$ cat config.mk
export PLATFORM = ihp-sg13g2
export DESIGN_NAME = complex_accum
export DESIGN_NICKNAME = d
export VERILOG_FILES = /design/src/rtl/complex_accum.sv
export SDC_FILE = /design/constraint.sdc
export NUM_CORES = 1
export LEC_CHECK = 0
export BUFFER_PORTS_ARGS = -buffer_cell sg13g2_buf_4
export CORE_AREA = 25 25 147 174
export DETAILED_ROUTE_END_ITERATION = 6
export DIE_AREA = 0 0 172 199
export GPL_ROUTABILITY_DRIVEN = 0
export PLACE_DENSITY = 0.8
export SLEW_MARGIN = 25
export SYNTH_ARGS = -nofsm -noshare
export SYNTH_HDL_FRONTEND = slang
export SYNTH_SLANG_ARGS = --single-unit
$ cat constraint.sdc
create_clock -name clk -period 2.2 [get_ports clk]
set_input_delay 0 -clock clk [delete_from_list [all_inputs] [get_ports clk]]
set_output_delay 0 -clock clk [all_outputs]
set_load 0.02 [all_outputs]
$ cat src/rtl/complex_accum.sv
// complex_accum: sums N_ACC complex Q10.5 products into saturating ACC_W accumulators.
// Ports: clk, reset (async, active-low), clr, in_valid/in_ready with preal/pimag,
//        out_valid/out_ready with acc_real/acc_imag/sat, sticky overrun, burst count cnt.
module complex_accum #(
    parameter int N_ACC = 4,
    parameter int ACC_W = 20
) (
    input  logic                    clk,
    input  logic                    reset,
    input  logic                    clr,
    input  logic                    in_valid,
    input  logic signed [14:0]      preal,
    input  logic signed [14:0]      pimag,
    output logic                    in_ready,
    output logic signed [ACC_W-1:0] acc_real,
    output logic signed [ACC_W-1:0] acc_imag,
    output logic                    out_valid,
    input  logic                    out_ready,
    output logic                    sat,
    output logic                    overrun,
    output logic [7:0]              cnt
);

    localparam logic [1:0] S_IDLE  = 2'd0;
    localparam logic [1:0] S_ACCUM = 2'd1;
    localparam logic [1:0] S_HOLD  = 2'd2;

    localparam logic [7:0] N_LAST  = 8'(N_ACC);
    localparam logic       ONE_SHOT = (N_ACC == 1);

    logic [1:0]             r_state;
    logic [ACC_W-1:0]       r_acc_re;
    logic [ACC_W-1:0]       r_acc_im;
    logic [7:0]             r_cnt;
    logic                   r_out_valid;
    logic                   r_sat;
    logic                   r_overrun;

    logic                   w_in_ready;
    logic                   w_accept;
    logic signed [ACC_W-1:0] w_ext_re;
    logic signed [ACC_W-1:0] w_ext_im;
    logic [ACC_W:0]         w_sum_re;
    logic [ACC_W:0]         w_sum_im;
    logic [7:0]             w_cnt_nxt;
    logic                   w_last;

    // Returns {clamped, value}: add at ACC_W+1 bits, clamp on sign disagreement.
    function automatic logic [ACC_W:0] sat_add(
        input logic [ACC_W-1:0] a,
        input logic [ACC_W-1:0] b
    );
        logic [ACC_W:0]   s;
        logic [ACC_W-1:0] maxv;
        logic [ACC_W-1:0] minv;
        s    = {a[ACC_W-1], a} + {b[ACC_W-1], b};
        maxv = {1'b0, {(ACC_W-1){1'b1}}};
        minv = {1'b1, {(ACC_W-1){1'b0}}};
        if (s[ACC_W] != s[ACC_W-1])
            return {1'b1, (s[ACC_W] ? minv : maxv)};
        return {1'b0, s[ACC_W-1:0]};
    endfunction

    // A finished result only blocks new input until the consumer takes it.
    assign w_in_ready = (r_state == S_HOLD) ? out_ready : 1'b1;
    assign w_accept   = in_valid && w_in_ready;

    assign w_ext_re  = ACC_W'(preal);
    assign w_ext_im  = ACC_W'(pimag);
    assign w_sum_re  = sat_add(r_acc_re, w_ext_re);
    assign w_sum_im  = sat_add(r_acc_im, w_ext_im);
    assign w_cnt_nxt = r_cnt + 8'd1;
    assign w_last    = (w_cnt_nxt == N_LAST);

    always_ff @(posedge clk or negedge reset) begin
        if (!reset) begin
            r_state     <= S_IDLE;
            r_acc_re    <= '0;
            r_acc_im    <= '0;
            r_cnt       <= '0;
            r_out_valid <= 1'b0;
            r_sat       <= 1'b0;
            r_overrun   <= 1'b0;
        end else if (clr) begin
            r_state     <= S_IDLE;
            r_acc_re    <= '0;
            r_acc_im    <= '0;
            r_cnt       <= '0;
            r_out_valid <= 1'b0;
            r_sat       <= 1'b0;
            r_overrun   <= 1'b0;
        end else begin
            if (in_valid && !w_in_ready)
                r_overrun <= 1'b1;
            unique case (r_state)
                S_IDLE, S_HOLD: begin
                    // First sample of a burst overwrites the old sum.
                    if (w_accept) begin
                        r_acc_re    <= w_ext_re;
                        r_acc_im    <= w_ext_im;
                        r_cnt       <= 8'd1;
                        r_sat       <= 1'b0;
                        r_state     <= ONE_SHOT ? S_HOLD : S_ACCUM;
                        r_out_valid <= ONE_SHOT;
                    end else if (r_state == S_HOLD && out_ready) begin
                        r_state     <= S_IDLE;
                        r_cnt       <= '0;
                        r_out_valid <= 1'b0;
                    end
                end
                S_ACCUM: begin
                    if (w_accept) begin
                        r_acc_re <= w_sum_re[ACC_W-1:0];
                        r_acc_im <= w_sum_im[ACC_W-1:0];
                        r_sat    <= r_sat | w_sum_re[ACC_W] | w_sum_im[ACC_W];
                        r_cnt    <= w_cnt_nxt;
                        if (w_last) begin
                            r_state     <= S_HOLD;
                            r_out_valid <= 1'b1;
                        end
                    end
                end
                default: begin
                    r_state     <= S_IDLE;
                    r_out_valid <= 1'b0;
                end
            endcase
        end
    end

    assign in_ready  = w_in_ready;
    assign acc_real  = r_acc_re;
    assign acc_imag  = r_acc_im;
    assign out_valid = r_out_valid;
    assign sat       = r_sat;
    assign overrun   = r_overrun;
    assign cnt       = r_cnt;

endmodule

==> results.txt <==
The maximum number of pins on one net before global-route repair is 9. The total power of the final layout is 3.15 mW. The cell area that synthesis handed to floorplanning was 0.00874 mm2.

After filler insertion, the fill cell instance count of the layout stands at 1024. The maximum buffer depth of the clock tree came out at 2. The total global routing track utilization is 7.97%. The relative slew slack is 83.0%. The post-layout instance count excluding filler cells is 744. After synthesis, flip-flops and latches occupy 29.1% of the total area. Derived from the worst setup path, the maximum achievable clock frequency is 494 MHz. The number of buffers and inverters on the critical path is 3. Measured in cells, the most critical reg-to-reg path has a length of 11.

The pre-antenna-repair detailed-routing pass consisted of 5 iterations. The number of ports placed on the die boundary is 87. The routed layout has 5185 vias. The number of gates resized after CTS was 0. The number of antenna violations at the first check in global routing was 0. The later-pin clock latency in the skew report came out at 180 ps.

The number of buffer cells added on primary ports came out at 86. The residual antenna-violating net count after detailed routing is 0. Once the floorplan was initialized, standard cells occupied 48.8% of the core. The synthesis-to-layout area growth is 14.4%. The deepest level of the CTS H-tree is 3. Setup slack closes at 177 ps. The minimum clock period after layout came out at 2020 ps. The worst setup path is launched from a register. The pin slew with the least headroom to its limit is 427 ps. The number of warnings printed during yosys synthesis came out at 1. Tracing the worst setup path back leads to its startpoint at acc_imag[5]$_DFFE_PN0P_.

The largest voltage drop on the vdd net is 0.00656 V. The critical path goes through nor3_1, a221oi_1, a221oi_1, a221oi_1, a221oi_1, nand2_1, buf_2, buf_1, buf_1, a21oi_1, o21ai_1. The length of routed Metal3 wiring came out at 8080 um. The leakage power summed over all cells is 550 nW. The library cell used as clock root buffer is sg13g2_buf_8. The detailed router finished its first iteration with 380 violations. The repair_antennas step left the layout with diodes totalling 0. Max-cap violations in this run came to 0. The average vias per placed instance is 6.97. The half-perimeter wire length after placement came out at 16300 um. The average size of a mapped cell came out at 13.3 um2. The type of destination of the critical path is a register. The multi-input combinational cell area is 0.00540 mm2. The routed design has 20300 um of wire. The worst register-to-register path begins at acc_imag[5]$_DFFE_PN0P_. The core occupancy in the finished layout came out at 55.9%. The flow ran to the end, and the final reports show no timing, DRC or antenna violations. The routed length on Metal2 is 11100 um.

After floorplanning, the core was divided into 39 placement rows. The clock-pin slew on the worst setup and hold paths is 30 ps. The post-synth net total is 690.

The cell count after synthesis is 655. OpenSTA, run right after detailed placement, puts the worst setup slack at 123 ps. The slowest cell on the critical path is sg13g2_a221oi_1. The highest fanout seen on the critical path came out at 8. In the layout the commonest cells are sg13g2_o21ai_1, sg13g2_buf_4, sg13g2_buf_1. The total placed cells including tap cells came out at 727.

The TritonCTS clock tree is done. The post-route clock period utilization came out at 91.9%. The chip width came out at 172 um.

Summed over all nets, wire length on Metal4 after detailed routing comes to 1140 um. Synthesis instantiated 36 different standard cells from the library. Clock tree synthesis found a total of 52 sinks.

The layout cell share with drive strength beyond 1 is 15.9%. The final hold violation count came to 0. The areal power density over the cells came out at 315 mW/mm2. The remaining design rule violation count came out at 0. The min-delay analysis places its worst path in the category input port to async pin. For this run, the leading register cell type out of synthesis is sg13g2_dfrbpq_1. Setup repair after global routing left no endpoint under its margin.

The worst clock skew came out at 3.65 ps. The number of buffers created by CTS is 9. The core region area is 0.0179 mm2. Setup violations remaining at the end of the flow were counted as 0.

Data on the critical path is required at its endpoint by 2250 ps. Counting stages on the worst path, the most repeated cell is sg13g2_a221oi_1. The final-report max-slew violation count is 0. The sum of negative setup slack came out at 0 ps.

The via count of the first global-routing pass is 4856. The post-detailed-route wirelength per cell came out at 27.3 um. The critical path start-end classification is register to register.

The cell family with the largest share of critical-path delay is compound AO/OA/AOI/OAI gates. The most common library cell in the layout ignoring fill and taps is sg13g2_o21ai_1. The synthesized design contains 52 register bits. The first global-routing pass estimated 32000 um of wire. The die covers 0.0342 mm2. The sequential cells in the finished layout cover a total of 0.00255 mm2.

The max-fanout violation count came out at 0. The tap cell count is 0. In this run the top signal layer used is Metal5. The residual overflow from global routing came out at 0. The floorplan die height came out at 199 um.

For this run, the slowest stage of the critical path takes 360 ps. The depth of the critical timing path with buffers and inverters included is 11. The number of nets in the finished design came out at 777. Data arrives at the worst endpoint at 2070 ps.
[area by class of cell]
class / count / area share [%]
Inverter: 24 / 1.31
Timing Repair Buffer: 144 / 16.9
Clock buffer: 9 / 2.12
Sequential cell: 52 / 25.5
Multi-Input combinational cell: 511 / 54.0
Clock inverter: 4 / 0.218
[worst paths after layout]
path                                      endpoint  slack (ps)
min in group clk           acc_real[1]$_DFFE_PN0P_          90
min reg2reg                    overrun$_DFFE_PN0P_         290
max in group asynchronous      overrun$_DFFE_PN0P_        1640
min                        acc_imag[3]$_DFFE_PN0P_          50
max                        acc_imag[3]$_DFFE_PN0P_         180
max reg2reg                acc_imag[3]$_DFFE_PN0P_         180
[cell usage after synthesis, drive strengths merged, types with 13 or more instances]
library cell,number,area (um2)
o21ai,91,826
buf,68,662
a21oi,55,553
dfrbpq,52,2550
nand2,46,337
nor2,40,290
xnor2,35,508
a221oi,28,406
and3,25,318
a21o,24,307
inv,24,131
nor3,19,194
xor2,19,276
nand3,18,163
nand4,18,196
and2,15,136
a22oi,14,152
or2,14,127
nand2b,13,123
[power by group]
| group | switching (mW) | internal, mW | total (mW) |
|---|---|---|---|
| registers | 0.124 | 1.44 | 1.56 |
| logic | 0.563 | 0.483 | 1.05 |
| clock network | 0.238 | 0.307 | 0.545 |
[sequential cells by signal, summed over array words and instances, names as in the netlist]
register / cells
acc_imag: 20
acc_real: 20
cnt: 8
out_valid: 1
overrun: 1
r_state: 1
sat: 1
[layer usage]
metal / up-vias / global-route usage [%]
Metal5: - / 0
Metal4: 4 / 0.406
Metal3: 254 / 11.0
Metal2: 2393 / 21.7
Metal1: 2534 / -
[logic make-up after synthesis]
group / share of synthesized area, %
and+or+nand+nor: 25.7
AOI/OAI and AO/OA: 25.7
buffers and inverters: 9.07
xor gates and xnor gates: 8.97
DFF: 29.1
muxes: 1.45
[what timing repair did]
action,4_1_cts,5_1_grt
hold endpoints to repair,2,0
setup buffers,0,3
endpoints found under the setup margin,0,5
hold buffers,1,0
[worst register-to-register path, stage delays in order (launching register included)]
cell and delay, ps:
sg13g2_dfrbpq_1 240, sg13g2_nor3_1 180, sg13g2_a221oi_1 130, sg13g2_a221oi_1 190, sg13g2_a221oi_1 110, sg13g2_a221oi_1 360, sg13g2_nand2_1 130, sg13g2_buf_2 150
sg13g2_buf_1 90, sg13g2_buf_1 140, sg13g2_a21oi_1 110, sg13g2_o21ai_1 70
[stage by stage]
step,hold WS (ps),cell area (um2)
after floorplan,97.0,8740
after global placement,163,9730
after detailed placement,168,9730
after CTS,33.3,9980
after global routing,31.0,10000
final,48.2,10000
No activity file was read; power rests on OpenSTA's default activity.
